### src/rtl/scfetch_pkg.sv
// Shared fetch-stage definitions: word/address widths, reset PC, PC step,
// the queue entry layout and PC alignment.
package scfetch_pkg;

  localparam int unsigned INST_W = 32;
  localparam int unsigned ADDR_W = 32;
  localparam int unsigned ENTRY_W = INST_W + ADDR_W;

  localparam logic [ADDR_W-1:0] SC_RESET_PC = 32'h0000_0000;
  localparam logic [ADDR_W-1:0] PC_STEP     = 32'd4;

  // One queued fetch: the PC in the upper half, the instruction word in the lower half.
  typedef struct packed {
    logic [ADDR_W-1:0] pc;
    logic [INST_W-1:0] inst;
  } fetch_entry_t;

  // Clear the byte-offset bits so that every PC is word aligned.
  function automatic logic [ADDR_W-1:0] align_pc(input logic [ADDR_W-1:0] a);
    return a & ~ADDR_W'(3);
  endfunction

endpackage

### src/rtl/scfetch_queue.sv
// In-order fetch queue: DEPTH entries of {pc, inst}, synchronous flush.
// Storage is cleared on reset; flush only rewinds pointers and count.
module scfetch_queue
  import scfetch_pkg::*;
#(
  parameter int unsigned DEPTH = 2,
  parameter int unsigned PTR_W = 1
) (
  input  logic               clk,
  input  logic               rst,
  input  logic               flush,
  input  logic               push,
  input  logic               pop,
  input  logic [ENTRY_W-1:0] wdata,
  output logic [ENTRY_W-1:0] rdata,
  output logic [PTR_W:0]     count
);

  localparam logic [PTR_W-1:0] PTR_ONE = PTR_W'(1);
  localparam logic [PTR_W:0]   CNT_ONE = (PTR_W+1)'(1);

  fetch_entry_t     mem [DEPTH];
  logic [PTR_W-1:0] rd_ptr;
  logic [PTR_W-1:0] wr_ptr;

  // Pointer, count and storage update; flush beats push and pop.
  always_ff @(posedge clk) begin
    if (rst) begin
      for (int unsigned i = 0; i < DEPTH; i++) begin
        mem[i] <= '0;
      end
      rd_ptr <= '0;
      wr_ptr <= '0;
      count  <= '0;
    end else if (flush) begin
      rd_ptr <= '0;
      wr_ptr <= '0;
      count  <= '0;
    end else begin
      if (push) begin
        mem[wr_ptr] <= fetch_entry_t'(wdata);
        wr_ptr      <= wr_ptr + PTR_ONE;
      end
      if (pop) begin
        rd_ptr <= rd_ptr + PTR_ONE;
      end
      case ({push, pop})
        2'b10:   count <= count + CNT_ONE;
        2'b01:   count <= count - CNT_ONE;
        default: count <= count;
      endcase
    end
  end

  // Head entry straight from storage.
  always_comb begin
    rdata = mem[rd_ptr];
  end

endmodule

### src/rtl/scfetch.sv
// Instruction fetch stage: owns the PC, drives the ROM address, queues
// returned words with their PC, and hands them to decode via valid/ready.
// A redirect flushes the queue and reloads the PC.
module scfetch
  import scfetch_pkg::*;
#(
  parameter logic [31:0] RESET_PC = SC_RESET_PC,
  parameter int unsigned DEPTH    = 2,
  parameter int unsigned PTR_W    = 1
) (
  input  logic        clk,
  input  logic        rst,
  output logic [31:0] imem_addr,
  input  logic [31:0] imem_inst,
  input  logic        redirect,
  input  logic [31:0] redirect_pc,
  output logic        out_valid,
  input  logic        out_ready,
  output logic [31:0] out_inst,
  output logic [31:0] out_pc
);

  localparam logic [PTR_W:0] CNT_FULL = (PTR_W+1)'(DEPTH);

  logic [ADDR_W-1:0] pc;
  logic [PTR_W:0]    count;
  logic              full;
  logic              push;
  logic              pop;
  fetch_entry_t      wr_entry;
  logic [ENTRY_W-1:0] head_raw;
  fetch_entry_t      head;

  // Program counter: reset, then redirect, then advance on every fetch.
  always_ff @(posedge clk) begin
    if (rst) begin
      pc <= RESET_PC;
    end else if (redirect) begin
      pc <= align_pc(redirect_pc);
    end else if (push) begin
      pc <= pc + PC_STEP;
    end
  end

  // Fetch/consume arbitration; full comes from the registered count so a
  // pop in a full cycle does not also allow a push.
  always_comb begin
    full     = (count == CNT_FULL);
    push     = !full && !redirect;
    pop      = out_valid && out_ready && !redirect;
    wr_entry = '{pc: pc, inst: imem_inst};
  end

  scfetch_queue #(
    .DEPTH (DEPTH),
    .PTR_W (PTR_W)
  ) u_queue (
    .clk   (clk),
    .rst   (rst),
    .flush (redirect),
    .push  (push),
    .pop   (pop),
    .wdata (wr_entry),
    .rdata (head_raw),
    .count (count)
  );

  // ROM address and decode-facing outputs; head fields read 0 while empty.
  always_comb begin
    imem_addr = pc;
    head      = fetch_entry_t'(head_raw);
    out_valid = (count != '0);
    out_inst  = out_valid ? head.inst : '0;
    out_pc    = out_valid ? head.pc   : '0;
  end

endmodule

### config.mk
export PLATFORM = ihp-sg13g2
export DESIGN_NAME = scfetch
export DESIGN_NICKNAME = d
export VERILOG_FILES = /design/src/rtl/scfetch_pkg.sv /design/src/rtl/scfetch_queue.sv /design/src/rtl/scfetch.sv
export SDC_FILE = /design/constraint.sdc
export NUM_CORES = 1
export LEC_CHECK = 0
export ABC_AREA = 1
export BUFFER_PORTS_ARGS = -buffer_cell sg13g2_buf_2
export CAP_MARGIN = 20
export CORE_MARGIN = 25
export CORE_UTILIZATION = 50
export DETAILED_ROUTE_END_ITERATION = 8
export HOLD_SLACK_MARGIN = 0.03
export PLACE_DENSITY_LB_ADDON = 0.05
export SYNTH_ARGS = -nofsm -noshare
export SYNTH_HDL_FRONTEND = slang
export SYNTH_SLANG_ARGS = --single-unit
### constraint.sdc
create_clock -name clk -period 3.4 [get_ports clk]
set_input_delay 0.17 -clock clk [delete_from_list [all_inputs] [get_ports clk]]
set_output_delay 0.17 -clock clk [all_outputs]
set_load 0.01 [all_outputs]
==> reports/qor.txt, run 1 <==
Tapcells: 0
Unique masters post-synth: 21
Cell Chain, Critical Path: nand3_1, nor3_2, nand4_1, nor3_2, nand4_1, nor3_2, nand4_1, nor3_2, nand4_1, nor3_2, nand3_1, nand2_1, nand3_1, a21oi_1
crit path DAT: 3.07 ns
Clock Path Buffers: 3
IO Pins: 165
Total Power: 4.95 mW
IO buf count: 158
post-layout util: 68.8%
WL/cell: 23.3 microns
Hold Violations, Final: 0
Metal2 WL: 16800 microns
initial antenna violation count: 0
R2R depth: 14
Post-CTS Hold Fix Bufs: 47
Post-CTS Setup Inserts: 0
Post-DRT Antenna Nets: 0
hold path cells: 3
Synth Cell Area: 14100 sq um
max-fanout violation count: 1
combinational power share: 5.8%
Net Sw Power: 820 uW
Metal3 Routed Length: 14200 microns
CTS tree: built
via count: 7049
part of the power in the clock network: 40.7%
DRC: 0
Buf+Inv Stages, Crit Path: 0
H-tree Lvls: 5
Sequential Power Share: 53.5%
Area growth syn-to-layout: 35.7%
Top delay family on crit path: simple AND/OR/NAND/NOR gates
# nets final: 1423
vias in the first global route: 7727
area of the multi-input gates: 4980 sq um
total track usage: 8.87%
FF-to-FF Start: imem_addr[3]
post-route clock period utilization: 83.2%
hold_sp: redirect_pc[11]
Row Count: 44
CP max FO: 7
most frequent cells in the layout: nand2_1, dfrbpq_1, tiehi, buf_2, inv_1
clk sinks: 159
largest cells by area after synthesis: dfrbpq_1, o21ai_1, nand2_1
Required @ worst endpoint: 3.64 ns
post-route setup TNS: 0 ns
# fillers: 1348
Synth Warn #: 1
Final GP Congestion: 0.532
largest net degree at the start of global routing: 17
Worst-Skew Late Latency: 0.37 ns
type of origin of the critical path: register
area leader, netlist: dfrbpq_1
CP dominant cell by count: nor3_2
worst r2r dst: imem_addr[31]
post-synthesis register bit count: 159
clock buffer count from CTS: 49
Sequential Area: 7790 sq um
Post-Synthesis Cells: 918
Horiz. Die Dim: 218 microns
leakage: 665 nW
Internal: 4.13 mW
flop2flop setup slack: 0.57 ns
Setup Viol. Count Final: 0
Core Region: 27800 sq um
Pins Over Slew Limit: 0
hold_ws: 0.0500 ns
Clock Pin Slew Worst Setup and Hold Paths: 0.03 ns
FMAX: 0.354 GHz
slowest stage delay, CP: 0.27 ns
post-synthesis sequential area ratio: 55.3%
vias per cell: 5.21
DR iter-0 viols: 358
CP Capture Type: register
Setup Skew: 0.00375 ns
Metal4 WL: 533 microns
maximum vdd drop: 3.93 mV
Worst-Margin Slew: 0.535 ns
Final min period: 2.83 ns
Pre-Repair DR Iteration Count: 4
worst min-delay path category: input pin to register
DP HPWL: 24700 microns
Sw Ratio: 16.5%
slew margin rel.: 78.7%
PwrDens: 259 nW/um^2
Max Cap Violations: 0
die area: 47500 sq um
CTS Root Cell: buf_8
failing checks: fanout limit
Initial Util: 50.7%
Die Ht: 218 microns
Routed WL: 31600 microns
CP max-delay cell: nand4_1
RSZ-0062 raised after global routing: false
fraction of layout cells with a size suffix above 1: 15.7%
commonest non-fill, non-tap cell in the layout: nand2_1
Hold Path End: imem_addr[11]
total gr overflow: 0
status: finished, violations left
synthesized area per cell: 15.3 sq um
top-area cell type share of the netlist area: 55.3%
# diodes: 0
first-pass GRT wire length: 49400 microns
Setup CP Type: register to register
CTS resizes: 0
[logic make-up (layout without fill, tap and decap cells)]
| group | count (synthesis) | after routing | share of synthesized area, % |
|---|---|---|---|
| other cells | 2 | 163 | 0.103 |
| xor+xnor | 4 | 4 | 0.412 |
| buf+inv | 213 | 488 | 9.22 |
| flops | 159 | 159 | 55.3 |
| simple gates | 283 | 283 | 15.7 |
| compound gates | 257 | 257 | 19.3 |
[stage by stage]
stage / instance area, sq um / worst slack (ns) / cells
final: 19100 / 0.572 / 1354
after global routing: 19100 / 0.165 / 1354
after CTS: 19100 / 0.546 / 1352
after detailed placement: 16800 / 0.574 / 1255
after global placement: 16800 / 0.664 / 1255
after floorplan: 15300 / 1.09 / 1079
[cells in the mapped netlist]
library cell and count:
nand2_1 160, dfrbpq_1 159, inv_1 144, o21ai_1 131, nor2_1 74, buf_1 67, a221oi_1 62, a21oi_1 36
a22oi_1 28, nand3_1 27, nand4_1 7, nor3_2 5, nand2b_1 3, nand3b_1 3, nor3_1 3, xnor2_1 3
buf_4 2, nor4_1 1, tiehi 1, tielo 1, xor2_1 1
[worst max-delay path by stage]
stage | from | end | depth (start not counted)
5_1_grt | imem_addr[2] | imem_addr[29] | 14
3_5_place_dp | imem_addr[3] | imem_addr[31] | 14
4_1_cts | imem_addr[3] | imem_addr[29] | 14
6_report | imem_addr[3] | imem_addr[31] | 14
2_1_floorplan | imem_addr[3] | imem_addr[31] | 14
3_3_place_gp | imem_addr[2] | imem_addr[31] | 14
[routing by layer]
metal / vias up / part of all wire, % / GRT usage [%]
Metal3: 83 / 45 / 14.5
Metal2: 3058 / 53 / 21.7
Metal5: - / 0 / 0
Metal4: 0 / 1.7 / 0
Metal1: 3908 / - / -
[state kept, by name, summed over array words and instances (netlist names), named ones only]
name / cells
imem_addr: 30
u_queue.count: 2
u_queue.mem: 124
u_queue.rd_ptr: 1
u_queue.wr_ptr: 1
[tightest hold or removal path, stage by stage]
cell,delay (ns)
buf_2,0.06
a22oi_1,0.08
a21oi_1,0.07
[power by group through the flow]
stage,Sequential (mW),Clock (mW),Combinational [mW]
4_1_cts,2.65,2.03,0.286
6_report,2.65,2.01,0.288
5_1_grt,2.66,2.12,0.324
2_1_floorplan,2.67,0,0.141
3_3_place_gp,2.67,0,0.248
3_5_place_dp,2.67,0,0.251
[area by class of cell]
cell class                      instances  area share (%)
Clock buffer                           49            7.87
Clock inverter                          1          0.0285
Inverter                              144            4.10
Timing Repair Buffer                  294            15.0
Tie cell                              163            6.19
Sequential cell                       159            40.7
Multi-Input combinational cell        544            26.1
Note: power is estimated with default switching activity, not from simulation.
==> run 2, diff against run 1 <==
clock period = 2.38 ns   (was 3.4 ns; I/O delays follow)
==> run 2 against run 1 <==
Critical endpoint is now imem_addr[27]. Clock skew rose by 0.0027 ns. Register-to-register slack got worse by 0.49 ns. Via count up 4.2%. First-iteration DRC count rose by 13%. Design area rose by 2.4%. The run still ends with fanout limit unresolved. Global-route usage up 0.16 points.
==> reports/qor.txt, run 2 (synthesis gave the netlist of run 1 again) <==
commonest non-fill, non-tap cell in the layout: buf_2
post-route clock period utilization: 96.6%
post-route setup TNS: 0 ns
vias per cell: 5.26
CTS tree: built
vias in the first global route: 7644
R2R depth: 14
leakage: 638 nW
# fillers: 1333
IO buf count: 158
Tapcells: 0
FMAX: 0.435 GHz
most frequent cells in the layout: buf_2, nand2_1, dfrbpq_1, tiehi, inv_1
Row Count: 44
Post-DRT Antenna Nets: 0
type of origin of the critical path: register
Metal2 WL: 17500 microns
Top Metal Used: Metal4
area of the multi-input gates: 4990 sq um
total track usage: 9.03%
Final min period: 2.30 ns
Post-Layout Cell Count: 1395
post-placement cell count: 1274
status: finished, violations left
initial antenna violation count: 0
part of the power in the clock network: 40.6%
Die Ht: 218 microns
Hold Violations, Final: 0
Sequential Power Share: 53.2%
Metal4 WL: 651 microns
Setup CP Type: register to register
Net Sw Power: 1.19 mW
Worst-Skew Late Latency: 0.37 ns
first-pass GRT wire length: 50200 microns
Setup Skew: 0.00641 ns
Horiz. Die Dim: 218 microns
Final GP Congestion: 0.532
PwrDens: 364 nW/um^2
maximum vdd drop: 17.5 mV
failing checks: fanout limit
# nets final: 1464
slew margin rel.: 81.7%
via count: 7344
DP HPWL: 24900 microns
hold path cells: 4
worst min-delay path category: input pin to register
max-fanout violation count: 1
crit path DAT: 2.54 ns
Clock Path Buffers: 3
fraction of layout cells with a size suffix above 1: 15.9%
Reg with most FFs: u_queue.mem
Required @ worst endpoint: 2.62 ns
Pre-Repair DR Iteration Count: 5
largest net degree at the start of global routing: 17
post-route design area: 19600 sq um
Clock Pin Slew Worst Setup and Hold Paths: 0.03 ns
Sw Ratio: 16.7%
CTS Root Cell: buf_8
Routed WL: 32700 microns
DP Area: 17000 sq um
max reg flops: 124
clk sinks: 159
WL/cell: 23.4 microns
Internal: 5.93 mW
clock buffer count from CTS: 49
Initial Util: 50.7%
die area: 47500 sq um
RSZ-0062 raised after global routing: true
post-layout util: 70.5%
Pins Over Slew Limit: 0
Sequential Area: 7790 sq um
# diodes: 0
Max Cap Violations: 0
Core Region: 27800 sq um
Worst-Margin Slew: 0.460 ns
Metal3 Routed Length: 14500 microns
IO Pins: 165
DR iter-0 viols: 406
combinational power share: 6.1%
Area growth syn-to-layout: 39.0%
CP max FO: 7
CP Capture Type: register
DRC: 0
H-tree Lvls: 5
Setup Viol. Count Final: 0
total gr overflow: 0
run 2: cell type report:
cell class	count	share of cell area (%)
flip-flops and latches	159	39.8
clock buffers	49	7.68
tie cells	163	6.04
inverters	144	4.01
multi-input cells	544	25.5
clock inverters	1	0.0278
repair buffers	335	17.0
run 2: per-layer routing:
metal / vias up / GRT usage (%)
Metal1: 3987 / -
Metal2: 3249 / 22.6
Metal3: 108 / 14.4
Metal4: 0 / 0
Metal5: - / 0
run 2: worst paths after layout:
path | from | to | slack [ns]
setup / recovery | imem_addr[3] | imem_addr[27] | 0.08
hold / removal | redirect | u_queue.rd_ptr | 0.05
setup reg to reg | imem_addr[3] | imem_addr[27] | 0.08
hold reg to reg | u_queue.mem[1][49] | u_queue.mem[1][49] | 0.29
run 2: worst max-delay path, cell delays in order (launching register included):
cell and delay (ns):
dfrbpq_1 0.18, nand3_1 0.12, nor3_2 0.15, nand4_1 0.22, nor3_2 0.14, nand4_1 0.16, nor3_2 0.13, nand4_1 0.17
nor3_2 0.16, nand4_1 0.18, nor3_2 0.22, buf_1 0.12, nand2b_1 0.06, nand3_1 0.07, a21oi_1 0.08
run 2: power groups by stage:
stage                     Combinational [mW]  Clock, mW  Sequential, mW
after detailed placement               0.367          0            3.82
after global routing                   0.490       3.04            3.79
final                                  0.438       2.89            3.79
after floorplan                        0.202          0            3.81
after global placement                 0.364          0            3.81
after CTS                              0.435       2.92            3.79
run 2: through the flow:
stage	hold slack (ns)	setup WS [ns]	power, mW
finish	0.0487	0.0819	7.12
global route	0.0369	-0.109	7.32
CTS	0.0339	0.0847	7.14
detailed placement	0.282	0.119	4.18
global placement	0.278	0.179	4.18
floorplan	0.218	0.0667	4.01
run 2: repair_timing:
item | CTS | global route
gates resized for setup | 0 | 2
hold buffers | 65 | 0
endpoints found under the hold margin | 99 | 0
endpoints found under the setup margin | 0 | 5
setup buffers | 0 | 6
==> run 3, diff against run 2 <==
CORE_ASPECT_RATIO = 0.6   (was not set)
==> run 3 against run 2 <==
The flow still finishes with violations (fanout limit). Design area up 0.61%. Clock skew is 0.0016 ns higher. Sequential share of layout area shrank 0.24 points. Via count increased by 2.6%. Clock power about the same. Clock-buffer cell count unchanged. Utilization grew 0.49 points. Total power is 0.13% higher. Die area grew 1.2%. Sequential power about the same. Largest cell class unchanged.
==> reports/qor.txt, run 3 (synthesis gave the netlist of run 1 again) <==
leakage: 630 nW
die area: 48000 sq um
initial antenna violation count: 0
IO buf count: 158
Total Power: 7.13 mW
Metal3 Routed Length: 15100 microns
Sequential Power Share: 53.1%
Required @ worst endpoint: 2.62 ns
total gr overflow: 0
via count: 7534
combinational power share: 6.3%
Setup Viol. Count Final: 0
Sw Ratio: 16.8%
Initial Util: 50.7%
Max Cap Violations: 0
Internal: 5.93 mW
Clock Pin Slew Worst Setup and Hold Paths: 0.03 ns
post-route design area: 19700 sq um
# nets final: 1479
clock buffer count from CTS: 49
post-route clock period utilization: 99.5%
post-placement cell count: 1280
fraction of layout cells with a size suffix above 1: 15.9%
Pre-Repair DR Iteration Count: 4
CP Capture Type: register
IO Pins: 165
slack of the critical path: 0.0124 ns
Final min period: 2.37 ns
Worst-Skew Late Latency: 0.37 ns
area of the multi-input gates: 5010 sq um
max-fanout violation count: 1
hold path cells: 3
Metal2 WL: 18300 microns
hold_sp: redirect_pc[30]
DR iter-0 viols: 374
Tapcells: 0
H-tree Lvls: 5
clk sinks: 159
Worst-Margin Slew: 0.309 ns
Sequential Area: 7790 sq um
# diodes: 0
WL/cell: 24.2 microns
Post-Layout Cell Count: 1410
type of origin of the critical path: register
worst r2r dst: imem_addr[30]
PwrDens: 362 nW/um^2
Net Sw Power: 1.20 mW
CP max FO: 4
status: finished, violations left
dpl ws: -0.0504 ns
FMAX: 0.422 GHz
DP HPWL: 26200 microns
commonest non-fill, non-tap cell in the layout: buf_2
Row Count: 34
R2R depth: 18
Post-DRT Antenna Nets: 0
Setup CP Type: register to register
CP max-delay cell: dfrbpq_1
DP Area: 17000 sq um
CP dominant cell by count: nor3_2
total track usage: 9.21%
flop2flop setup slack: 0.01 ns
Buf+Inv Stages, Crit Path: 4
Final GP Congestion: 0.520
Cell Chain, Critical Path: nand3_1, nor3_2, nand4_1, nor3_2, nand4_1, buf_2, nor3_2, nand4_1, buf_2, nor3_2, buf_1, buf_2, nand2_1, nor4_2, nand2_1, xnor2_1, nand2_1, a21oi_1
CTS Root Cell: buf_8
slowest stage delay, CP: 0.18 ns
Setup Skew: 0.00804 ns
FF-to-FF Start: imem_addr[3]
first-pass GRT wire length: 53100 microns
Area growth syn-to-layout: 39.9%
crit path DAT: 2.60 ns
max reg flops: 124
vias per cell: 5.34
Pins Over Slew Limit: 0
DRC: 0
CTS tree: built
Clock Path Buffers: 3
Top delay family on crit path: simple AND/OR/NAND/NOR gates
hold_ws: 0.0533 ns
Hold Path End: imem_addr[30]
most frequent cells in the layout: buf_2, nand2_1, dfrbpq_1, tiehi, inv_1
vias in the first global route: 7867
Horiz. Die Dim: 267 microns
Reg with most FFs: u_queue.mem
maximum vdd drop: 39.9 mV
largest net degree at the start of global routing: 17
RSZ-0062 raised after global routing: true
# fillers: 1349
failing checks: fanout limit
Metal4 WL: 723 microns
Hold Violations, Final: 0
Routed WL: 34100 microns
worst min-delay path category: input pin to register
slew margin rel.: 87.7%
Core Region: 27800 sq um
part of the power in the clock network: 40.6%
Die Ht: 180 microns
run 3: power groups by stage:
stage	registers, mW	logic, mW	clock network [mW]
after floorplan	3.81	0.202	0
after global placement	3.81	0.371	0
after detailed placement	3.82	0.373	0
after CTS	3.79	0.441	2.91
after global routing	3.79	0.500	3.04
final	3.79	0.446	2.89
run 3: layer usage:
metal | up-vias | GRT usage (%) | share of wire, %
Metal1 | 4024 | - | -
Metal2 | 3360 | 22.6 | 54
Metal3 | 150 | 15.0 | 44
Metal4 | 0 | 0 | 2.1
Metal5 | - | 0 | 0
run 3: stage by stage:
stage	TNS [ns]	utilization [%]
detailed placement	-0.131	61.2
global placement	0	61.2
global route	-1.24	71.0
finish	0	71.0
floorplan	0	-
CTS	-0.0109	70.6
run 3: how the worst max path moves through the flow:
stage          cells past startpoint            end         start
3_5_place_dp                      14  imem_addr[28]  imem_addr[4]
5_1_grt                           16  imem_addr[29]  imem_addr[3]
3_3_place_gp                      14  imem_addr[31]  imem_addr[4]
2_1_floorplan                     14  imem_addr[31]  imem_addr[3]
6_report                          18  imem_addr[30]  imem_addr[3]
4_1_cts                           14  imem_addr[28]  imem_addr[4]
run 3: worst reg2reg max path, delay by kind of cell, from the launching register on:
kind,cells,stage delay [ns]
flops,1,0.18
compound gates,1,0.07
xor+xnor,1,0.08
simple gates,12,1.48
buf+inv,4,0.43
run 3: repair_timing:
action | 4_1_cts | 5_1_grt
hold endpoints to repair | 97 | 0
pin swaps | 5 | 6
hold buffers | 65 | 0
gates resized for setup | 0 | 5
setup buffers | 4 | 13
setup endpoints to repair | 4 | 9
run 3: final cells by class:
cell class	count	share of cell area [%]
Clock buffer	49	7.63
Timing Repair Buffer	350	17.4
Inverter	144	3.98
Sequential cell	159	39.5
Clock inverter	1	0.0276
Tie cell	163	6.00
Multi-Input combinational cell	544	25.4
